Note: the PDK is modified. The flow below ran on ASAP7 with modified .lib files, in which the cells' delays, pin capacitances and power were randomly rescaled. The results are therefore not those of the original ASAP7. The other PDK files (.lef, .gds, wire RC) are unchanged.

==> config.mk <==
export PLATFORM = asap7
export DESIGN_NAME = branch_resolve_ctrl
export DESIGN_NICKNAME = d
export VERILOG_FILES = /design/src/rtl/branch_resolve_ctrl_pkg.sv /design/src/rtl/branch_resolve_ctrl_cond_eval.sv /design/src/rtl/branch_resolve_ctrl.sv
export SDC_FILE = /design/constraint.sdc
export NUM_CORES = 1
export LEC_CHECK = 0
export BC_NLDM_LIB_FILES = /design/modified/asap7sc7p5t_AO_RVT_FF_nldm_211120.lib /design/modified/asap7sc7p5t_INVBUF_RVT_FF_nldm_220122.lib /design/modified/asap7sc7p5t_OA_RVT_FF_nldm_211120.lib /design/modified/asap7sc7p5t_SIMPLE_RVT_FF_nldm_211120.lib /design/modified/asap7sc7p5t_SEQ_RVT_FF_nldm_220123.lib
export BUFFER_PORTS_ARGS = -buffer_cell BUFx2_ASAP7_75t_R
export CAP_MARGIN = 20
export CORE_UTILIZATION = 55
export CORNER = BC
export DETAILED_ROUTE_END_ITERATION = 12
export PLACE_DENSITY = 0.8
export REMOVE_ABC_BUFFERS = 1
export SLEW_MARGIN = 25
export SYNTH_ARGS = -nofsm -noshare
export SYNTH_HDL_FRONTEND = slang
export SYNTH_SLANG_ARGS = --single-unit
export TNS_END_PERCENT = 30
==> constraint.sdc <==
# times in ps, capacitances in fF
create_clock -name clk -period 1400 [get_ports clk]
set_clock_uncertainty 10 [all_clocks]
set_input_delay 140 -clock clk [delete_from_list [all_inputs] [get_ports clk]]
set_output_delay 140 -clock clk [all_outputs]
set_load 1 [all_outputs]
==> src/rtl/branch_resolve_ctrl_pkg.sv <==
// Shared encodings for the branch resolution controller: condition-code fields and FSM states.
package branch_resolve_ctrl_pkg;

    localparam int COND_OP_LSB = 0;
    localparam int COND_OP_MSB = 1;
    localparam int COND_ZERO   = 2;
    localparam int COND_INV    = 3;

    localparam logic [1:0] COND_F   = 2'b00;
    localparam logic [1:0] COND_EQ  = 2'b01;
    localparam logic [1:0] COND_LT  = 2'b10;
    localparam logic [1:0] COND_LTE = 2'b11;

    typedef enum logic [1:0] {
        ST_IDLE = 2'd0,
        ST_ARB  = 2'd1,
        ST_WAIT = 2'd2,
        ST_DONE = 2'd3
    } state_e;

endpackage

==> src/rtl/branch_resolve_ctrl_cond_eval.sv <==
// Combinational condition evaluation on the ALU difference d = A - B.
module branch_resolve_ctrl_cond_eval
    import branch_resolve_ctrl_pkg::*;
#(
    parameter int DBITS = 32
) (
    input  logic [3:0]       cond,
    input  logic [DBITS-1:0] d,
    output logic             taken
);

    logic eq;
    logic lt;
    logic base;

    // Signed overflow is deliberately ignored: the sign bit alone decides "less than".
    assign eq = (d == '0);
    assign lt = d[DBITS-1];

    always_comb begin
        base = 1'b0;
        unique case (cond[COND_OP_MSB:COND_OP_LSB])
            COND_F:   base = 1'b0;
            COND_EQ:  base = eq;
            COND_LT:  base = lt;
            COND_LTE: base = eq | lt;
            default:  base = 1'b0;
        endcase
    end

    assign taken = base ^ cond[COND_INV];

endmodule

==> src/rtl/branch_resolve_ctrl.sv <==
// Branch resolution sequencer: arbitrates for the shared ALU, evaluates the condition, hands the
// redirect to fetch. Define BRANCH_STATS_EN to add saturating handoff/taken counters.
module branch_resolve_ctrl
    import branch_resolve_ctrl_pkg::*;
#(
    parameter int DBITS = 32
) (
    input  logic             clk,
    input  logic             reset,
    input  logic             req_valid,
    output logic             req_ready,
    input  logic [3:0]       req_cond,
    input  logic [DBITS-1:0] req_srcA,
    input  logic [DBITS-1:0] req_srcB,
    input  logic [DBITS-1:0] req_pc,
    input  logic [DBITS-1:0] req_offset,
    output logic             alu_req,
    input  logic             alu_gnt,
    output logic [DBITS-1:0] alu_inA,
    output logic [DBITS-1:0] alu_inB,
    input  logic [DBITS-1:0] alu_result,
    output logic             res_valid,
    input  logic             res_ready,
    output logic             res_taken,
    output logic [DBITS-1:0] res_target
`ifdef BRANCH_STATS_EN
    ,
    output logic [31:0]      stat_total,
    output logic [31:0]      stat_taken
`endif
);

    state_e           state_q;
    logic [3:0]       cond_q;
    logic [DBITS-1:0] pc_q;
    logic [DBITS-1:0] off_q;
    logic             alu_req_q;
    logic [DBITS-1:0] alu_ina_q;
    logic [DBITS-1:0] alu_inb_q;
    logic             res_valid_q;
    logic             res_taken_q;
    logic [DBITS-1:0] res_target_q;

    logic [3:0]       eval_cond_d;
    logic [DBITS-1:0] tgt_pc_d;
    logic [DBITS-1:0] tgt_off_d;
    logic [DBITS-1:0] seq_pc_d;
    logic [DBITS-1:0] target_d;
    logic             taken_d;

    // One evaluator serves both the F/T shortcut in IDLE and the ALU result in WAIT.
    always_comb begin
        eval_cond_d = cond_q;
        tgt_pc_d    = pc_q;
        tgt_off_d   = off_q;
        if (state_q == ST_IDLE) begin
            eval_cond_d = req_cond;
            tgt_pc_d    = req_pc;
            tgt_off_d   = req_offset;
        end
        seq_pc_d = tgt_pc_d + DBITS'(4);
        target_d = taken_d ? (seq_pc_d + {tgt_off_d[DBITS-3:0], 2'b00}) : seq_pc_d;
    end

    branch_resolve_ctrl_cond_eval #(.DBITS(DBITS)) u_cond_eval (
        .cond  (eval_cond_d),
        .d     (alu_result),
        .taken (taken_d)
    );

    always_ff @(posedge clk or posedge reset) begin
        if (reset) begin
            state_q      <= ST_IDLE;
            cond_q       <= '0;
            pc_q         <= '0;
            off_q        <= '0;
            alu_req_q    <= 1'b0;
            alu_ina_q    <= '0;
            alu_inb_q    <= '0;
            res_valid_q  <= 1'b0;
            res_taken_q  <= 1'b0;
            res_target_q <= '0;
        end else begin
            unique case (state_q)
                ST_IDLE: begin
                    if (req_valid) begin
                        cond_q    <= req_cond;
                        pc_q      <= req_pc;
                        off_q     <= req_offset;
                        alu_ina_q <= req_srcA;
                        alu_inb_q <= req_cond[COND_ZERO] ? '0 : req_srcB;
                        if (req_cond[COND_OP_MSB:COND_OP_LSB] == COND_F) begin
                            res_taken_q  <= taken_d;
                            res_target_q <= target_d;
                            state_q      <= ST_DONE;
                        end else begin
                            alu_req_q <= 1'b1;
                            state_q   <= ST_ARB;
                        end
                    end
                end
                ST_ARB: begin
                    if (alu_gnt) begin
                        alu_req_q <= 1'b0;
                        state_q   <= ST_WAIT;
                    end
                end
                ST_WAIT: begin
                    res_taken_q  <= taken_d;
                    res_target_q <= target_d;
                    state_q      <= ST_DONE;
                end
                ST_DONE: begin
                    // First DONE cycle raises valid; the decision is then held until fetch takes it.
                    if (!res_valid_q) begin
                        res_valid_q <= 1'b1;
                    end else if (res_ready) begin
                        res_valid_q <= 1'b0;
                        state_q     <= ST_IDLE;
                    end
                end
                default: state_q <= ST_IDLE;
            endcase
        end
    end

    assign req_ready  = (state_q == ST_IDLE);
    assign alu_req    = alu_req_q;
    assign alu_inA    = alu_ina_q;
    assign alu_inB    = alu_inb_q;
    assign res_valid  = res_valid_q;
    assign res_taken  = res_taken_q;
    assign res_target = res_target_q;

`ifdef BRANCH_STATS_EN
    logic [31:0] stat_total_q;
    logic [31:0] stat_taken_q;

    always_ff @(posedge clk or posedge reset) begin
        if (reset) begin
            stat_total_q <= '0;
            stat_taken_q <= '0;
        end else if (res_valid_q && res_ready) begin
            if (stat_total_q != 32'hFFFF_FFFF) begin
                stat_total_q <= stat_total_q + 32'd1;
            end
            if (res_taken_q && (stat_taken_q != 32'hFFFF_FFFF)) begin
                stat_taken_q <= stat_taken_q + 32'd1;
            end
        end
    end

    assign stat_total = stat_total_q;
    assign stat_taken = stat_taken_q;
`endif

endmodule

==> asap7_excerpts/config.mk <==
# Excerpt of asap7/config.mk
# A value set with ?= is a default, which the design's own settings replace.
export DONT_USE_CELLS          = *x1p*_ASAP7* *xp*_ASAP7*
export DONT_USE_CELLS          += SDF* ICG*
export IO_PLACER_H             ?= M4
export IO_PLACER_V             ?= M5
export PLACE_DENSITY ?= 0.60
export MIN_ROUTING_LAYER       ?= M2
export MIN_CLK_ROUTING_LAYER   ?= M4
export MAX_ROUTING_LAYER       ?= M7
==> asap7_excerpts/tech.lef <==
# Excerpt of asap7/lef/asap7_tech_1x_201209.lef
LAYER M2
  TYPE ROUTING ;
  DIRECTION HORIZONTAL ;
  WIDTH 0.018 ;
  PITCH 0.045 0.036 ;
END M2
LAYER M3
  TYPE ROUTING ;
  DIRECTION VERTICAL ;
  PITCH 0.036 ;
  WIDTH 0.018 ;
END M3
LAYER M4
  TYPE ROUTING ;
  DIRECTION HORIZONTAL ;
  PITCH 0.048 ;
  WIDTH 0.024 ;
END M4
LAYER M5
  TYPE ROUTING ;
  DIRECTION VERTICAL ;
  PITCH 0.048 ;
  WIDTH 0.024 ;
END M5
LAYER M6
  TYPE ROUTING ;
  DIRECTION HORIZONTAL ;
  PITCH 0.064 ;
  WIDTH 0.032 ;
END M6
LAYER M7
  TYPE ROUTING ;
  DIRECTION VERTICAL ;
  PITCH 0.064 ;
  WIDTH 0.032 ;
  TYPE ROUTING ;
  DIRECTION VERTICAL ;
END M7
# Excerpt of asap7/lef/asap7sc7p5t_28_R_1x_220121a.lef
SITE asap7sc7p5t
  CLASS CORE ;
  SIZE 0.054 BY 0.270 ;
END asap7sc7p5t
==> asap7_excerpts/setRC.tcl <==
# Excerpt of asap7/setRC.tcl
# kohm/um and fF/um, for estimates until the routed wires are extracted.
set_layer_rc -layer M2 -resistance 4.62311E-02 -capacitance 1.84542E-01
set_layer_rc -layer M3 -resistance 3.63251E-02 -capacitance 1.53955E-01
set_layer_rc -layer M4 -resistance 2.03083E-02 -capacitance 1.89434E-01
set_layer_rc -layer M5 -resistance 1.93005E-02 -capacitance 1.71593E-01
set_layer_rc -layer M6 -resistance 1.18619E-02 -capacitance 1.76146E-01
set_layer_rc -layer M7 -resistance 1.25311E-02 -capacitance 1.47030E-01
set_wire_rc -signal -resistance 3.23151E-02 -capacitance 1.73323E-01
set_wire_rc -clock -resistance 5.13971E-02 -capacitance 1.44549E-01
==> asap7_excerpts/modified/cells.lib <==
/* modified .lib (not the original values) */
/* Excerpt of the modified library that the flow read. It holds, for a selection of cell families,
   the type with the most total area after synthesis of the first run. It also covers part of the
   worst setup path after synthesis of the first run. Delay tables are given for some arcs of that
   path, cut to the rows and columns near its slews and loads. Where several tables fit an arc's
   edges, the slowest sets its delay; tables that set no delay on this path are left out. The other
   tables are samples, cut to their first index points. Units and nominal conditions, the same in
   each file, are given once. Everything else is left out. */
/* /design/modified/asap7sc7p5t_AO_RVT_FF_nldm_211120.lib (modified) */
library (asap7sc7p5t_AO_RVT_FF_nldm_211120) {
  delay_model : table_lookup;
  capacitive_load_unit (1,ff);
  leakage_power_unit : "1pW";
  time_unit : "1ps";
  voltage_unit : "1V";
  nom_voltage : 0.77;
  lu_table_template (delay_template_7x7_x1) {
    variable_1 : input_net_transition;
    variable_2 : total_output_net_capacitance;
  }
  cell (AO21x1_ASAP7_75t_R) {
    area : 0.08748;
    leakage_power () {
      value : 41.8277;
    }
    pin (Y) {
      direction : output;
      function : "(A1 * A2) + (B)";
      max_capacitance : 46.08;
      timing () {
        related_pin : "B";
        timing_sense : positive_unate;
        timing_type : combinational;
        when : "(!A1 * A2)";
        cell_fall (delay_template_7x7_x1) {
          index_1 ("5, 10, 20");
          index_2 ("0.72, 1.44");
          values ( \
            "23.8276, 27.2986", \
            "25.6001, 29.0738", \
            "28.921, 32.4292" \
          );
        }
      }
    }
    pin (A1) {
      direction : input;
      capacitance : 0.452606;
    }
    pin (A2) {
      direction : input;
      capacitance : 0.462946;
    }
    pin (B) {
      direction : input;
      capacitance : 0.463158;
    }
  }
}
/* /design/modified/asap7sc7p5t_INVBUF_RVT_FF_nldm_220122.lib (modified) */
library (asap7sc7p5t_INVBUF_RVT_FF_nldm_211120) {
  lu_table_template (delay_template_7x7_x1) {
    variable_1 : input_net_transition;
    variable_2 : total_output_net_capacitance;
  }
  cell (BUFx2_ASAP7_75t_R) {
    area : 0.0729;
    leakage_power () {
      value : 47.8382;
    }
    pin (Y) {
      direction : output;
      function : "A";
      max_capacitance : 92.16;
      timing () {
        related_pin : "A";
        timing_sense : positive_unate;
        timing_type : combinational;
        cell_fall (delay_template_7x7_x1) {
          index_1 ("5, 10, 20");
          index_2 ("1.44, 2.88, 5.76");
          values ( \
            "25.3167, 29.4944, 36.7057", \
            "28.4124, 32.5932, 39.7492", \
            "34.3198, 38.5171, 45.6781" \
          );
        }
      }
    }
    pin (A) {
      direction : input;
      capacitance : 0.571272;
    }
  }
  cell (INVx1_ASAP7_75t_R) {
    area : 0.04374;
    leakage_power () {
      value : 20.5482;
    }
    pin (Y) {
      direction : output;
      function : "!A";
      max_capacitance : 46.08;
      timing () {
        related_pin : "A";
        timing_sense : negative_unate;
        timing_type : combinational;
        cell_fall (delay_template_7x7_x1) {
          index_1 ("20, 40");
          index_2 ("1.44, 2.88, 5.76, 11.52, 23.04");
          values ( \
            "11.1762, 15.7948, 23.3741, 37.8789, 67.1394", \
            "14.3184, 20.5637, 29.9749, 44.9976, 74.219" \
          );
        }
      }
    }
    pin (A) {
      direction : input;
      capacitance : 0.519624;
    }
  }
}
/* /design/modified/asap7sc7p5t_OA_RVT_FF_nldm_211120.lib (modified) */
library (asap7sc7p5t_OA_RVT_FF_nldm_211120) {
  lu_table_template (delay_template_7x7_x1) {
    variable_1 : input_net_transition;
    variable_2 : total_output_net_capacitance;
  }
  power_lut_template (power_template_7x7_x1) {
    variable_1 : input_transition_time;
    variable_2 : total_output_net_capacitance;
  }
  cell (OA21x2_ASAP7_75t_R) {
    area : 0.10206;
    leakage_power () {
      value : 48.5411;
    }
    pin (Y) {
      direction : output;
      function : "(A1 * B) + (A2 * B)";
      max_capacitance : 92.16;
      internal_power () {
        related_pin : "B";
        when : "(!A1 * A2)";
        rise_power (power_template_7x7_x1) {
          index_1 ("5, 10, 20");
          index_2 ("1.44, 2.88");
          values ( \
            "0.179091, 0.187379", \
            "0.174225, 0.181962", \
            "0.170302, 0.175839" \
          );
        }
      }
    }
    pin (A1) {
      direction : input;
      capacitance : 0.414299;
    }
    pin (A2) {
      direction : input;
      capacitance : 0.434488;
    }
    pin (B) {
      direction : input;
      capacitance : 0.426335;
    }
  }
  cell (OAI21x1_ASAP7_75t_R) {
    area : 0.11664;
    pin (Y) {
      direction : output;
      function : "(!A1 * !A2) + (!B)";
      max_capacitance : 46.08;
      timing () {
        related_pin : "A2";
        timing_sense : negative_unate;
        timing_type : combinational;
        cell_rise (delay_template_7x7_x1) {
          index_1 ("10, 20");
          index_2 ("1.44, 2.88, 5.76");
          values ( \
            "10.8085, 14.5557, 21.9715", \
            "12.9258, 16.9769, 24.4292" \
          );
        }
      }
    }
    pin (A1) {
      direction : input;
      capacitance : 0.830271;
    }
    pin (A2) {
      direction : input;
      capacitance : 0.722876;
    }
    pin (B) {
      direction : input;
      capacitance : 0.923856;
    }
  }
}
/* /design/modified/asap7sc7p5t_SIMPLE_RVT_FF_nldm_211120.lib (modified) */
library (asap7sc7p5t_SIMPLE_RVT_FF_nldm_250407) {
  lu_table_template (delay_template_7x7) {
    variable_1 : input_net_transition;
    variable_2 : total_output_net_capacitance;
  }
  power_lut_template (power_template_7x7) {
    variable_1 : input_transition_time;
    variable_2 : total_output_net_capacitance;
  }
  cell (AND2x2_ASAP7_75t_R) {
    area : 0.08748;
    cell_leakage_power : 69.456;
    leakage_power () {
      value : 69.456;
    }
    pin (Y) {
      direction : output;
      function : "(A * B)";
      max_capacitance : 92.16;
    }
    pin (A) {
      direction : input;
      capacitance : 0.497664;
    }
    pin (B) {
      direction : input;
      capacitance : 0.50777;
    }
  }
  cell (AND3x1_ASAP7_75t_R) {
    area : 0.08748;
    pin (Y) {
      direction : output;
      function : "(A * B * C)";
      max_capacitance : 46.08;
      timing () {
        related_pin : "C";
        timing_sense : positive_unate;
        timing_type : combinational;
        cell_fall (delay_template_7x7) {
          index_1 ("10, 20");
          index_2 ("0.72, 1.44");
          values ( \
            "21.4884, 24.6881", \
            "26.1983, 29.451" \
          );
        }
      }
    }
    pin (A) {
      direction : input;
      capacitance : 0.574923;
    }
    pin (B) {
      direction : input;
      capacitance : 0.538953;
    }
    pin (C) {
      direction : input;
      capacitance : 0.567967;
    }
  }
  cell (FAx1_ASAP7_75t_R) {
    area : 0.20412;
    pin (CON) {
      direction : output;
      function : "(!A * !B) + (!A * !CI) + (!B * !CI)";
      max_capacitance : 46.08;
      timing () {
        related_pin : "A";
        timing_sense : negative_unate;
        timing_type : combinational;
        when : "(B * !CI)";
        cell_rise (delay_template_7x7) {
          index_1 ("20, 40, 80");
          index_2 ("0.72, 1.44");
          values ( \
            "21.8109, 26.4376", \
            "26.3993, 31.7118", \
            "33.0255, 39.3803" \
          );
        }
      }
    }
    pin (SN) {
      direction : output;
      function : "(A * B * !CI) + (A * !B * CI) + (!A * B * CI) + (!A * !B * !CI)";
      max_capacitance : 46.08;
    }
    pin (A) {
      direction : input;
      capacitance : 1.47116;
    }
    pin (B) {
      direction : input;
      capacitance : 1.61423;
    }
    pin (CI) {
      direction : input;
      capacitance : 1.18893;
    }
  }
  cell (MAJx2_ASAP7_75t_R) {
    area : 0.13122;
    cell_leakage_power : 56.9247;
    leakage_power () {
      value : 56.9247;
    }
    pin (Y) {
      direction : output;
      function : "(A * B) + (A * C) + (B * C)";
      max_capacitance : 92.16;
    }
    pin (A) {
      direction : input;
      capacitance : 0.475264;
    }
    pin (B) {
      direction : input;
      capacitance : 0.900504;
    }
    pin (C) {
      direction : input;
      capacitance : 0.775483;
    }
  }
  cell (NAND2x1_ASAP7_75t_R) {
    area : 0.08748;
    cell_leakage_power : 60.6089;
    leakage_power () {
      value : 60.6089;
    }
    pin (Y) {
      direction : output;
      function : "(!A) + (!B)";
      max_capacitance : 46.08;
      internal_power () {
        related_pin : "B";
        rise_power (power_template_7x7) {
          index_1 ("5, 10, 20");
          index_2 ("0.72, 1.44, 2.88");
          values ( \
            "0.341869, 0.373774, 0.402966", \
            "0.311805, 0.339486, 0.371682", \
            "0.301176, 0.317736, 0.339951" \
          );
        }
      }
    }
    pin (A) {
      direction : input;
      capacitance : 1.01424;
    }
    pin (B) {
      direction : input;
      capacitance : 1.01572;
    }
  }
  cell (NAND2x2_ASAP7_75t_R) {
    area : 0.1458;
    pin (Y) {
      direction : output;
      function : "(!A) + (!B)";
      max_capacitance : 92.16;
      timing () {
        related_pin : "A";
        timing_sense : negative_unate;
        timing_type : combinational;
        cell_rise (delay_template_7x7) {
          index_1 ("10, 20, 40");
          index_2 ("1.44, 2.88, 5.76");
          values ( \
            "17.4819, 21.2778, 28.6482", \
            "22.8611, 27.4047, 35.0941", \
            "30.6257, 36.4691, 46.4962" \
          );
        }
      }
    }
    pin (A) {
      direction : input;
      capacitance : 1.97314;
    }
    pin (B) {
      direction : input;
      capacitance : 2.08845;
    }
  }
  cell (NOR2x1_ASAP7_75t_R) {
    area : 0.08748;
    cell_leakage_power : 20.1841;
    leakage_power () {
      value : 20.1841;
    }
    pin (Y) {
      direction : output;
      function : "(!A * !B)";
      max_capacitance : 46.08;
      timing () {
        related_pin : "A";
        timing_sense : negative_unate;
        timing_type : combinational;
        cell_rise (delay_template_7x7) {
          index_1 ("5, 10, 20");
          index_2 ("0.72, 1.44");
          values ( \
            "7.41358, 9.47765", \
            "8.74522, 10.8752", \
            "10.4608, 13.0003" \
          );
        }
      }
    }
    pin (A) {
      direction : input;
      capacitance : 0.827974;
    }
    pin (B) {
      direction : input;
      capacitance : 0.839184;
    }
  }
  cell (OR2x2_ASAP7_75t_R) {
    area : 0.08748;
    cell_leakage_power : 84.3712;
    leakage_power () {
      value : 84.3712;
    }
    pin (Y) {
      direction : output;
      function : "(A) + (B)";
      max_capacitance : 92.16;
    }
    pin (A) {
      direction : input;
      capacitance : 0.476519;
    }
    pin (B) {
      direction : input;
      capacitance : 0.474795;
    }
  }
  cell (OR4x1_ASAP7_75t_R) {
    area : 0.10206;
    pin (Y) {
      direction : output;
      function : "(A) + (B) + (C) + (D)";
      max_capacitance : 46.08;
      timing () {
        related_pin : "D";
        timing_sense : positive_unate;
        timing_type : combinational;
        cell_fall (delay_template_7x7) {
          index_1 ("20, 40");
          index_2 ("0.72, 1.44");
          values ( \
            "40.5568, 44.7667", \
            "44.0266, 48.3259" \
          );
        }
      }
    }
    pin (A) {
      direction : input;
      capacitance : 0.545252;
    }
    pin (B) {
      direction : input;
      capacitance : 0.509325;
    }
    pin (C) {
      direction : input;
      capacitance : 0.508237;
    }
    pin (D) {
      direction : input;
      capacitance : 0.523268;
    }
  }
  cell (TIEHIx1_ASAP7_75t_R) {
    area : 0.04374;
    cell_leakage_power : 0.441071;
    leakage_power () {
      value : 0.441071;
    }
    pin (H) {
      direction : output;
      function : "1";
    }
  }
  cell (XNOR2x2_ASAP7_75t_R) {
    area : 0.16038;
    cell_leakage_power : 66.377;
    leakage_power () {
      value : 66.377;
    }
    pin (Y) {
      direction : output;
      function : "(A * B) + (!A * !B)";
      max_capacitance : 92.16;
      timing () {
        related_pin : "A";
        timing_sense : non_unate;
        timing_type : combinational;
        cell_rise (delay_template_7x7) {
          index_1 ("5, 10");
          index_2 ("1.44, 2.88");
          values ( \
            "20.9427, 23.2327", \
            "22.1096, 24.4051" \
          );
        }
      }
    }
    pin (A) {
      direction : input;
      capacitance : 0.714278;
    }
    pin (B) {
      direction : input;
      capacitance : 0.669464;
    }
  }
}
/* /design/modified/asap7sc7p5t_SEQ_RVT_FF_nldm_220123.lib (modified) */
library (asap7sc7p5t_SEQ_RVT_FF_nldm_220123) {
  lu_table_template (delay_template_7x7) {
    variable_1 : input_net_transition;
    variable_2 : total_output_net_capacitance;
  }
  power_lut_template (passive_power_template_7x1) {
    variable_1 : input_transition_time;
  }
  cell (DFFASRHQNx1_ASAP7_75t_R) {
    area : 0.37908;
    leakage_power () {
      value : 87.7087;
    }
    pin (QN) {
      direction : output;
      function : "IQN";
      max_capacitance : 46.08;
      timing () {
        related_pin : "CLK";
        timing_sense : non_unate;
        timing_type : rising_edge;
        cell_fall (delay_template_7x7) {
          index_1 ("5, 10");
          index_2 ("0.72, 1.44");
          values ( \
            "67.9317, 75.2197", \
            "70.7816, 78.0789" \
          );
        }
      }
    }
    pin (CLK) {
      direction : input;
      capacitance : 0.342143;
      internal_power () {
        when : "(!D * !RESETN * !SETN * !QN)";
        rise_power (passive_power_template_7x1) {
          index_1 ("5, 10");
          values ( \
            "0.4014, 0.395592" \
          );
        }
      }
    }
    pin (D) {
      direction : input;
      capacitance : 0.423932;
    }
    pin (RESETN) {
      direction : input;
      capacitance : 0.545978;
    }
    pin (SETN) {
      direction : input;
      capacitance : 0.791833;
    }
    ff (IQN,IQNN) {
      clear : "!SETN";
      clocked_on : "CLK";
      next_state : "!D";
      preset : "!RESETN";
    }
  }
}
# results with the modified .lib
Cells and area after synthesis of the first run, for the excerpt's cell types
{"cell": "DFFASRHQNx1", "count": 166, "total_area_um2": 62.927}
{"cell": "OA21x2", "count": 150, "total_area_um2": 15.309}
{"cell": "NAND2x1", "count": 152, "total_area_um2": 13.297}
{"cell": "BUFx2", "count": 164, "total_area_um2": 11.956}
{"cell": "AO21x1", "count": 120, "total_area_um2": 10.498}
{"cell": "XNOR2x2", "count": 58, "total_area_um2": 9.302}
{"cell": "AND2x2", "count": 70, "total_area_um2": 6.124}
{"cell": "AND3x1", "count": 70, "total_area_um2": 6.124}
{"cell": "INVx1", "count": 129, "total_area_um2": 5.642}
{"cell": "OR2x2", "count": 62, "total_area_um2": 5.424}
{"cell": "NOR2x1", "count": 46, "total_area_um2": 4.024}
{"cell": "OAI21x1", "count": 30, "total_area_um2": 3.499}
{"cell": "OR4x1", "count": 25, "total_area_um2": 2.552}
{"cell": "MAJx2", "count": 16, "total_area_um2": 2.100}
{"cell": "NAND2x2", "count": 2, "total_area_um2": 0.292}
{"cell": "FAx1", "count": 1, "total_area_um2": 0.204}
{"cell": "TIEHIx1", "count": 1, "total_area_um2": 0.044}
{"cell": "types not in the excerpt (25)", "count": 236, "total_area_um2": 30.953}
{"cell": "total", "count": 1498, "total_area_um2": 190.269}

Worst setup path after synthesis of the first run, arc by arc
Ideal clock, no wire load.
{"block": "synth_path_start", "path_type": "flip-flop to flip-flop", "launch_clk_at_ps": 0.0}
{"cell": "DFFASRHQNx1", "arc": "CLK to QN", "edges": "rise to fall", "input_transition_ps": 0.0, "fanout": 1, "output_load_fF": 1.32, "cell_delay_ps": 71.1}
{"cell": "BUFx6f", "arc": "A to Y", "edges": "fall to fall", "input_transition_ps": 33.9, "fanout": 9, "output_load_fF": 6.63, "cell_delay_ps": 40.9}
{"cell": "NAND2x2", "arc": "A to Y", "edges": "fall to rise", "input_transition_ps": 18.9, "fanout": 3, "output_load_fF": 2.48, "cell_delay_ps": 25.5}
{"cell": "BUFx6f", "arc": "A to Y", "edges": "rise to rise", "input_transition_ps": 39.5, "fanout": 10, "output_load_fF": 6.84, "cell_delay_ps": 39.7}
{"cell": "BUFx6f", "arc": "A to Y", "edges": "rise to rise", "input_transition_ps": 21.1, "fanout": 10, "output_load_fF": 6.93, "cell_delay_ps": 33.6}
{"cell": "BUFx3", "arc": "A to Y", "edges": "rise to rise", "input_transition_ps": 20.1, "fanout": 10, "output_load_fF": 6.10, "cell_delay_ps": 39.2}
{"cell": "INVx1", "arc": "A to Y", "edges": "rise to fall", "input_transition_ps": 29.3, "fanout": 9, "output_load_fF": 6.09, "cell_delay_ps": 27.3}
{"cell": "AND2x2", "arc": "A to Y", "edges": "fall to fall", "input_transition_ps": 38.0, "fanout": 1, "output_load_fF": 0.46, "cell_delay_ps": 37.7}
{"cell": "AO21x1", "arc": "B to Y", "edges": "fall to fall", "input_transition_ps": 9.9, "fanout": 1, "output_load_fF": 0.57, "cell_delay_ps": 24.8}
{"cell": "BUFx2", "arc": "A to Y", "edges": "fall to fall", "input_transition_ps": 11.5, "fanout": 3, "output_load_fF": 3.26, "cell_delay_ps": 34.4}
{"cell": "FAx1", "arc": "A to CON", "edges": "fall to rise", "input_transition_ps": 21.5, "fanout": 2, "output_load_fF": 1.23, "cell_delay_ps": 25.5}
{"cell": "INVx1", "arc": "A to Y", "edges": "rise to fall", "input_transition_ps": 39.5, "fanout": 4, "output_load_fF": 1.86, "cell_delay_ps": 16.0}
{"cell": "AO21x1", "arc": "B to Y", "edges": "fall to fall", "input_transition_ps": 19.8, "fanout": 1, "output_load_fF": 0.32, "cell_delay_ps": 26.9}
{"cell": "AO32x1", "arc": "B2 to Y", "edges": "fall to fall", "input_transition_ps": 9.6, "fanout": 1, "output_load_fF": 0.72, "cell_delay_ps": 35.4}
{"cell": "OAI21x1", "arc": "A2 to Y", "edges": "fall to rise", "input_transition_ps": 14.4, "fanout": 3, "output_load_fF": 2.08, "cell_delay_ps": 13.5}
{"cell": "AO211x2", "arc": "B to Y", "edges": "rise to rise", "input_transition_ps": 19.1, "fanout": 2, "output_load_fF": 1.61, "cell_delay_ps": 34.8}
{"cell": "AO211x2", "arc": "A1 to Y", "edges": "rise to rise", "input_transition_ps": 16.3, "fanout": 3, "output_load_fF": 2.63, "cell_delay_ps": 41.4}
{"cell": "AO211x2", "arc": "A1 to Y", "edges": "rise to rise", "input_transition_ps": 20.7, "fanout": 4, "output_load_fF": 2.56, "cell_delay_ps": 43.3}
{"cell": "AO21x1", "arc": "A2 to Y", "edges": "rise to rise", "input_transition_ps": 21.0, "fanout": 2, "output_load_fF": 1.18, "cell_delay_ps": 27.9}
{"cell": "AOI211x1", "arc": "A2 to Y", "edges": "rise to fall", "input_transition_ps": 17.0, "fanout": 2, "output_load_fF": 1.25, "cell_delay_ps": 27.5}
{"cell": "OR4x1", "arc": "D to Y", "edges": "fall to fall", "input_transition_ps": 35.5, "fanout": 1, "output_load_fF": 0.56, "cell_delay_ps": 42.3}
{"cell": "AND3x1", "arc": "C to Y", "edges": "fall to fall", "input_transition_ps": 14.2, "fanout": 1, "output_load_fF": 0.42, "cell_delay_ps": 22.1}
{"block": "synth_path_end", "arrival_time_ps": 730.8, "required_ps": 1379.2, "slack_ps": 648.4}

# results with the modified .lib
==> results of run 1 <==
## cells by family (layout without fill, tap and decap cells)
logic type / Yosys count / after routing / synth area share (%)
AO/OA/AOI/OAI: 419 / 419 / 24.5
adder cells (fa/ha/maj): 17 / 17 / 1.21
buffers and inverters: 305 / 468 / 9.95
other: 1 / 166 / 0.0230
AND/OR/NAND/NOR: 517 / 517 / 25.0
flip-flops: 166 / 166 / 33.1
XOR/XNOR: 73 / 73 / 6.15
## per-stage QoR
stage	setup slack [ps]	instances
after global routing	356	1962
after detailed placement	384	1897
final	390	1962
after global placement	395	1896
after CTS	377	1930
after floorplan	-75.0	1487
## path summary, 6_finish.rpt
check | from | endpoint | depth (start not counted)
min | req_offset[2] | off_q[2] | 2
min reg2reg | res_target[18] | res_target[18] | 1
min in group asynchronous | reset | alu_inA[15] | 3
max | state_q[1] | res_target[31] | 15
max reg2reg | state_q[1] | res_target[31] | 15
max in group asynchronous | reset | pc_q[23] | 4
## sequential cells by signal (all words and copies together) (netlist names)
signal,flops
res_valid,1
pc_q,32
alu_inB,32
res_taken,1
alu_req,1
res_target,32
alu_inA,32
off_q,30
cond_q,3
state_q,2
## layer usage
metal / GRT usage (%) / up-vias
M1: - / 5462
M2: 24.3 / 7759
M3: 22.0 / 937
M4: 4.62 / 196
M5: 5.17 / 2
M6: 0 / 0
M7: 0 / -
## placed cells by master, fill, tap and decap left out, types with 9 or more instances in the layout
master / n
BUFx2: 290
DFFASRHQNx1: 166
TIEHIx1: 166
NAND2x1: 150
OA21x2: 150
INVx1: 128
AO21x1: 120
AND2x2: 70
AND3x1: 69
OR2x2: 62
XNOR2x2: 58
NOR2x1: 46
AOI21x1: 38
OR3x1: 32
OAI21x1: 30
AND4x1: 28
OR4x1: 25
OA211x2: 18
BUFx10: 17
MAJx2: 16
XOR2x2: 15
AOI211x1: 14
OR5x1: 10
AOI22x1: 9
## power by group through the flow
stage	combinational, W	sequential, W	clock, W
2_1_floorplan	0.000908	0.000422	0
3_3_place_gp	0.00103	0.000423	0
3_5_place_dp	0.00104	0.000424	0
4_1_cts	0.00105	0.000417	0.000189
5_1_grt	0.00111	0.000419	0.000195
6_report	0.00106	0.000415	0.000187
## area by class of cell
cell class                      instances  area, µm²  share of cell area [%]
Sequential cell                       166       62.9                    28.6
Clock buffer                           20       4.48                    2.03
Inverter                              129       5.67                    2.57
Tap cell                              136       3.97                    1.80
Clock inverter                         12       3.03                    1.38
Tie cell                              166       7.26                    3.30
Timing Repair Buffer                  307       24.4                    11.1
Multi-Input combinational cell       1026        108                    49.3
## what timing repair did
item / CTS / global route
hold endpoints to repair: 27 / 23
hold buffers: 1 / 23
resized for setup: 0 / 0
endpoints found under the setup margin: 0 / 0
==> results.yml, run 1 <==
run_status:
  run_status: "finished clean"
route:
  wirelength_um: 4080
  ant_nets: 0
  drc: 0
  wire_per_inst_um: 2.08
  dr.pass1.iters: 4
  vias: 14400
  wl_m4_um: 485
  vias_per_cell: 7.32
  m3_length_um: 1940
  drt-initial-drc-count: 380
  wl_m2_um: 1400
floorplanning:
  chipHeight_um: 20.6
  die_x_um: 20.6
  initial_core_util_pct: 56.0
  dieArea_um2: 424
  rows: 68
  coreArea_um2: 340
  io-pin-count: 269
timing:
  slew_headroom_pct: 36.6
  timing_hold_violations_final: 0
  max_freq_mhz: 990
  final-max-slew-violation-count: 0
  rsz0062_at_grt: "false"
  finalSetupViolCount: 0
  whs_ps: 8.34
  post-route-min-period_ps: 1010
  worstMarginPinSlew_ps: 203
  fin_tns_setup_ps: 0
  fin_crit_sh_pct: 72.2
setup_path:
  cp_slowest_cell: "AND4x2"
  critPathLaunchType: "flip-flop"
  path_class: "flip-flop to flip-flop"
  crit_required_ps: 1495
  path_delay_family: "simple AND/OR/NAND/NOR gates"
  slowest_delay_ps: 117
  path_buf_inv: 3
  crit_chain: "BUFx4f > BUFx4f > NAND2x2 > BUFx3 > NAND2x1 > AND4x1 > AND4x2 > AND4x1 > OA21x2 > XNOR2x2 > AND4x2 > AND5x1 > AOI211x1 > NAND3x1 > AND3x1"
  regToRegSetupSlack_ps: 390
  crit_arrival_ps: 1105
  endpoint_kind: "flip-flop"
  worst-path-max-fanout: 53
grt:
  grt_pass1_wl_um: 6370
  grt_start_max_net_pins: 101
  grt_pass1_vias: 13400
  overflow: 0
  grt_use_total_pct: 11.4
synth:
  ys_seq_area_share_pct: 33.1
  synth_area_um2: 190
  synth_top_cell_by_area: "DFFASRHQNx1"
  ys_async_sr_fraction_pct: 100
  ys_ff_latch: 166
  synth_ff_type: "DFFASRHQNx1"
  synth.area.top_cells: "DFFASRHQNx1, OA21x2, NAND2x1, BUFx2, AO21x1"
  ys.warnings.count: 1
  syn_inst: 1498
  yosysMostFrequentCell: "DFFASRHQNx1"
  ys_top_cells_by_count: "DFFASRHQNx1, BUFx2, NAND2x1, OA21x2, INVx1"
  synth_top_area_share_pct: 33.1
  synth_cell_types: 42
  syn_avg_cell_area_um2: 0.127
finish:
  antenna_cells: 0
  fin_area_um2: 220
  synthToLayoutAreaGrowth_pct: 15.8
  nets: 1983
  final_core_util_pct: 64.8
  fill_cells: 1823
  drive_above_1_share_pct: 41.5
run:
  maxCapViolations: 0
worst_hold_path:
  hp-class: "input pin to flip-flop"
power:
  power_w: 0.00166
  power_density_nw_per_um2: 7550
  swShare_pct: 35.2
  p_int_w: 0.00108
  pwr-share-comb_pct: 63.8
  p_leak_nw: 72.3
  irDropWorstVdd_mv: 2.29
  p_switching_w: 0.000586
  pwr-share-seq_pct: 24.9
  clockPowerShare_pct: 11.3
clock_network:
  cts.sinks: 166
  cts_max_level: 4
  clockBufferDepth: 2
  clk_pin_slew_ps: 25
  cts-root-buf: "BUFx4"
  clkLatencyLatePin_ps: 132
  cts_tree: "built"
  cts_post_setup_buffers_inserted: 0
  cts_buffers: 17
place:
  gp_congestion: 0.594
  hpwlAfterDp_um: 3020
  dpl_cell_area_um2: 209
  port_buffers: 266
Note: power is estimated with default switching activity, not from simulation.
==> run 2: changes to the inputs <==
- ABC_AREA: default -> 1
- CORE_UTILIZATION: 55 -> 52
- PLACE_DENSITY: 0.8 -> 0.79
- clock period: 1400 -> 863 ps (I/O delays scaled with it)
# results with the modified .lib
==> run 2 against run 1 <==
Register-to-register slack got worse by 160 ps. Synthesized cell count rose by 4.1%. Critical path depth decreased by 4. Critical path type unchanged. Largest power group unchanged.
==> results.yml, run 2 <==
route:
  wirelength_um: 4130
  ant_nets: 0
  m3_length_um: 2050
  wl_m4_um: 483
  wire_per_inst_um: 1.75
  dr.pass1.iters: 4
  vias: 14900
  drt-initial-drc-count: 226
  wl_m2_um: 1430
  vias_per_cell: 6.31
  drc: 0
power:
  irDropWorstVdd_mv: 3.80
  pwr-share-comb_pct: 66.9
  pwr-share-seq_pct: 23.4
  p_int_w: 0.00167
  power_w: 0.00285
  swShare_pct: 41.6
  power_density_nw_per_um2: 12000
  p_switching_w: 0.00118
  clockPowerShare_pct: 9.7
  p_leak_nw: 59.7
run:
  maxCapViolations: 0
floorplanning:
  chipHeight_um: 21.0
  dieArea_um2: 441
  coreArea_um2: 358
  initial_core_util_pct: 52.3
  rows: 70
  io-pin-count: 269
  die_x_um: 21.0
finish:
  antenna_cells: 0
  nets: 2375
  final_common_cell: "BUFx2"
  drive_above_1_share_pct: 32.3
  final_core_util_pct: 66.1
  mostFrequentLayoutCells: "BUFx2, INVx1, NOR2x1, AO21x1"
  synthToLayoutAreaGrowth_pct: 26.3
  multi_input_area_um2: 101
  fill_cells: 1790
  seqCellArea_um2: 62.9
grt:
  grt_pass1_wl_um: 6710
  grt_use_m3_pct: 24.4
  overflow: 0
  use_m4_pct: 4.49
  grt_use_m2_pct: 24.9
  grt_use_total_pct: 11.7
  grt_start_max_net_pins: 90
  busiest_layer: "M2"
  grt_pass1_vias: 14300
timing:
  worstMarginPinSlew_ps: 192
  slew_headroom_pct: 40.0
  max_freq_mhz: 1570
  finalSetupViolCount: 0
  final-max-slew-violation-count: 0
  whs_ps: 7.16
  timing_hold_violations_final: 0
  rsz0062_at_grt: "false"
  fin_crit_sh_pct: 73.8
  post-route-min-period_ps: 637
setup_path:
  worst-path-max-fanout: 89
  crit_arrival_ps: 730
  endpoint_kind: "flip-flop"
  path_class: "flip-flop to flip-flop"
  regToRegSetupSlack_ps: 226
  r2r_end: "res_target[22]"
  r2r_cells: 11
  reg2reg_from: "state_q[0]"
  critPathLaunchType: "flip-flop"
  crit_required_ps: 956
synth:
  ys_async_sr_fraction_pct: 100
  ys_top_cells_by_count: "INVx1, NOR2x1, AO21x1, DFFASRHQNx1, OAI21x1"
  synth_top_area_share_pct: 33.6
  synth_cell_types: 40
  syn_avg_cell_area_um2: 0.120
  ys.warnings.count: 1
  ys_ff_latch: 166
  synth.area.top_cells: "DFFASRHQNx1, NOR2x1, OAI21x1, AO21x1, INVx1"
  synth_area_um2: 188
  syn_inst: 1559
  synth_top_cell_by_area: "DFFASRHQNx1"
  ys_seq_area_share_pct: 33.6
  yosysMostFrequentCell: "INVx1"
  synth_ff_type: "DFFASRHQNx1"
clock_network:
  cts_max_level: 4
  cts_tree: "built"
  cts_buffers: 17
  clk_pin_slew_ps: 24
  clockBufferDepth: 2
  cts_resized: 0
  cts.sinks: 166
  clkLatencyLatePin_ps: 128
  cts-root-buf: "BUFx4"
run_status:
  run_status: "finished clean"
worst_hold_path:
  min_from: "req_srcB[28]"
  hp-class: "input pin to flip-flop"
  min_to: "alu_inB[28]"
  hold_depth: 4
place:
  hpwlAfterDp_um: 3000
  gp_congestion: 0.587
  port_buffers: 266
==> run 2: cell count changes in the layout (fill, tap and decap cells not counted), moves of 75 or more <==
cell,change
NOR2x1,+259
BUFx2,+227
INVx1,+191
OAI21x1,+129
OA21x2,-114
NAND2x1,-106
AO21x1,+75
==> run 2: how the worst max path moves through the flow <==
stage               depth (start not counted)  startpoint             end
finish                                     11  state_q[0]  res_target[22]
global route                               11  state_q[0]  res_target[22]
CTS                                        11  state_q[0]  res_target[10]
detailed placement                         11  state_q[0]  res_target[10]
global placement                           11  state_q[0]  res_target[10]
floorplan                                   6  state_q[0]      alu_inB[0]
==> run 2: through the flow <==
step           setup WS (ps)  instance area (µm²)  std cells  setup TNS, ps
3_3_place_gp             265                  213       2073              0
6_report                 226                  237       2358              0
4_1_cts                  255                  236       2351              0
3_5_place_dp             260                  213       2075              0
5_1_grt                  208                  237       2358              0
2_1_floorplan           -109                  188       1659          -3474
==> run 2: worst max-delay path, cell delays in order, from the launching register on <==
cell,delay (ps)
DFFASRHQNx1,95
INVx4,30
NOR2x2,49
INVx8,44
NAND2x1,36
OA21x2,21
AND5x2,37
AO21x1,26
XOR2x2,53
INVx2,69
AO21x1,55
OAI22x1,10
==> run 2: repair_timing <==
action                                  CTS  global route
hold buffers                            244             7
endpoints found under the setup margin    0             0
endpoints found under the hold margin   197             7
setup buffers                             0             0
==> run 2: area by class of cell <==
type | count | area share, %
repair buffers | 527 | 16.6
clock inverters | 11 | 0.363
multi-input cells | 961 | 42.7
tie cells | 166 | 3.07
inverters | 366 | 7.15
flip-flops and latches | 166 | 26.6
clock buffers | 21 | 1.84
well taps | 140 | 1.72
==> run 2: routing by layer <==
layer | up-vias | share of wire (%)
M7 | - | 0
M5 | 2 | 4.1
M6 | 0 | 0
M3 | 907 | 50
M1 | 5939 | -
M2 | 7865 | 34
M4 | 168 | 12
==> run 2: power groups by stage <==
stage	Sequential, W	Clock, W	Combinational [W]
3_5_place_dp	0.000676	0	0.00187
5_1_grt	0.000674	0.000291	0.00201
6_report	0.000666	0.000277	0.00191
4_1_cts	0.000665	0.000281	0.00190
3_3_place_gp	0.000673	0	0.00184
2_1_floorplan	0.000672	0	0.00161
==> run 2: kinds of logic after synthesis <==
| kind of cell | Yosys count | share of synthesized area, % |
|---|---|---|
| other cells | 1 | 0.0233 |
| compound gates | 448 | 25.2 |
| xor+xnor | 62 | 5.43 |
| fa+ha+maj | 3 | 0.249 |
| simple gates | 448 | 23.0 |
| flops | 166 | 33.6 |
| buf+inv | 431 | 12.5 |
==> run 3: changes to the inputs <==
- CORE_UTILIZATION: 52 -> 55
- PLACE_DENSITY: 0.79 -> 0.8
- clock period: 863 -> 610 ps (I/O delays scaled with it)
# results with the modified .lib
==> run 3 against run 2 <==
Combinational power increased by 51%. Die area down 4.9%. Register-to-register slack worse by 200 ps. First-iteration DRC count grew 35%. Critical path type unchanged. Largest power group unchanged.
==> results.yml, run 3 (same netlist as run 2, synthesis figures left out) <==
timing:
  setup_ws_ps: 21.3
  post-route-min-period_ps: 589
  rsz0062_at_grt: "false"
  slew_headroom_pct: 50.4
  whs_ps: 5.03
  finalSetupViolCount: 0
  fin_crit_sh_pct: 96.5
  timing_hold_violations_final: 0
  worstMarginPinSlew_ps: 159
  max_freq_mhz: 1700
  fin_tns_setup_ps: 0
  final-max-slew-violation-count: 0
floorplanning:
  dieArea_um2: 419
  initial_core_util_pct: 55.5
  coreArea_um2: 338
  chipHeight_um: 20.5
  rows: 68
  io-pin-count: 269
  die_x_um: 20.5
finish:
  nets: 2505
  mostFrequentLayoutCells: "BUFx2, INVx1, NOR2x1, AO21x1"
  drive_above_1_share_pct: 36.0
  antenna_cells: 0
  final_common_cell: "BUFx2"
  synthToLayoutAreaGrowth_pct: 32.7
clock_network:
  cts.sinks: 166
  cts-root-buf: "BUFx4"
  cts_buffers: 17
  clk_pin_slew_ps: 24
  clockBufferDepth: 2
  cts_tree: "built"
  cts_max_level: 4
  cts_post_setup_buffers_inserted: 0
  clkLatencyLatePin_ps: 129
setup_path:
  worst-path-max-fanout: 89
  crit_required_ps: 701
  cp_slowest_cell: "DFFASRHQNx1"
  regToRegSetupSlack_ps: 21
  crit_top_cell: "AO21x1"
  path_class: "flip-flop to flip-flop"
  path_buf_inv: 3
  critPathLaunchType: "flip-flop"
  reg2reg_from: "state_q[1]"
  endpoint_kind: "flip-flop"
  path_delay_family: "buffers and inverters"
  r2r_cells: 11
  r2r_end: "res_target[23]"
  slowest_delay_ps: 95
  crit_chain: "INVx4 > NOR2x2 > INVx8 > NAND2x1 > OA21x2 > AND5x2 > AO21x1 > XOR2x2 > INVx2 > AO21x1 > OAI22x1"
  crit_arrival_ps: 679
worst_hold_path:
  hold_depth: 7
  min_from: "req_offset[20]"
  min_to: "res_target[22]"
  hp-class: "input pin to flip-flop"
run_status:
  run_status: "finished clean"
place:
  port_buffers: 266
  dp_slack_ps: 42.4
  hpwlAfterDp_um: 2950
  gp_congestion: 0.586
route:
  wirelength_um: 4350
  dr.pass1.iters: 4
  ant_nets: 0
  wire_per_inst_um: 1.75
  drt-initial-drc-count: 305
  vias: 15800
  vias_per_cell: 6.34
  drc: 0
grt:
  overflow: 0
  grt_pass1_vias: 15400
  grt_use_total_pct: 13.0
  grt_start_max_net_pins: 90
  grt_pass1_wl_um: 7130
power:
  clockPowerShare_pct: 11.1
  irDropWorstVdd_mv: 5.38
  pwr-share-comb_pct: 67.0
  swShare_pct: 40.3
  power_density_nw_per_um2: 17300
  p_leak_nw: 64.1
  p_switching_w: 0.00174
  pwr-share-seq_pct: 21.9
  p_int_w: 0.00258
run:
  maxCapViolations: 0
run 3: changes by cell type in the layout (fill, tap and decap cells not counted), sizes merged:
cell     previous run  this run
CKINVDC             0         4
BUF               548       680
INV               377       371
run 3: repair_timing:
| action | CTS | global route |
|---|---|---|
| hold buffers | 376 | 1 |
| hold endpoints to repair | 287 | 1 |
| setup endpoints to repair | 0 | 0 |
| resized for setup | 0 | 0 |
run 3: worst max-delay path by stage:
| stage | cells past startpoint | endpoint | startpoint |
|---|---|---|---|
| 5_1_grt | 10 | off_q[10] | state_q[1] |
| 4_1_cts | 11 | res_target[10] | state_q[1] |
| 3_5_place_dp | 11 | res_target[10] | state_q[1] |
| 6_report | 11 | res_target[23] | state_q[1] |
| 2_1_floorplan | 6 | alu_inB[0] | state_q[0] |
| 3_3_place_gp | 11 | res_target[10] | state_q[1] |
run 3: through the flow:
step	util (%)	instances	area [µm²]	total power (W)
2_1_floorplan	-	1659	188	0.00322
3_3_place_gp	62.9	2071	213	0.00356
3_5_place_dp	63.1	2073	213	0.00360
4_1_cts	73.4	2481	248	0.00429
5_1_grt	73.6	2484	249	0.00450
6_report	73.6	2484	249	0.00432
run 3: area by class of cell:
| cell class | instances | area (µm²) |
|---|---|---|
| Multi-Input combinational cell | 961 | 101 |
| Fill cell | 1641 | 89.2 |
| Sequential cell | 166 | 62.9 |
| Timing Repair Buffer | 657 | 49.2 |
| Inverter | 366 | 16.9 |
| Tie cell | 166 | 7.26 |
| Clock buffer | 23 | 5.58 |
| Tap cell | 136 | 3.97 |
| Clock inverter | 9 | 1.76 |
run 3: power by group through the flow:
| stage | Clock, W | Sequential, W | Combinational (W) |
|---|---|---|---|
| after global routing | 0.000497 | 0.000954 | 0.00305 |
| after CTS | 0.000484 | 0.000941 | 0.00287 |
| after global placement | 0 | 0.000953 | 0.00261 |
| after detailed placement | 0 | 0.000955 | 0.00264 |
| after floorplan | 0 | 0.000950 | 0.00227 |
| final | 0.000481 | 0.000945 | 0.00289 |
run 3: worst reg2reg max path: cells and delay by family (launching register included):
family,cells,stage delay [ps]
AO/OA/AOI/OAI,4,129
XOR/XNOR,1,55
buffers and inverters,3,145
flip-flops,1,95
AND/OR/NAND/NOR,3,129
run 3: per-layer routing:
layer  GRT usage [%]  vias up  wire length, µm
M7            0.0136        -                0
M4              4.43      183              540
M6                 0        0                0
M2              28.1     8259             1430
M1                 -     6203                -
M3              27.4     1110             2200
M5              3.36        0              175
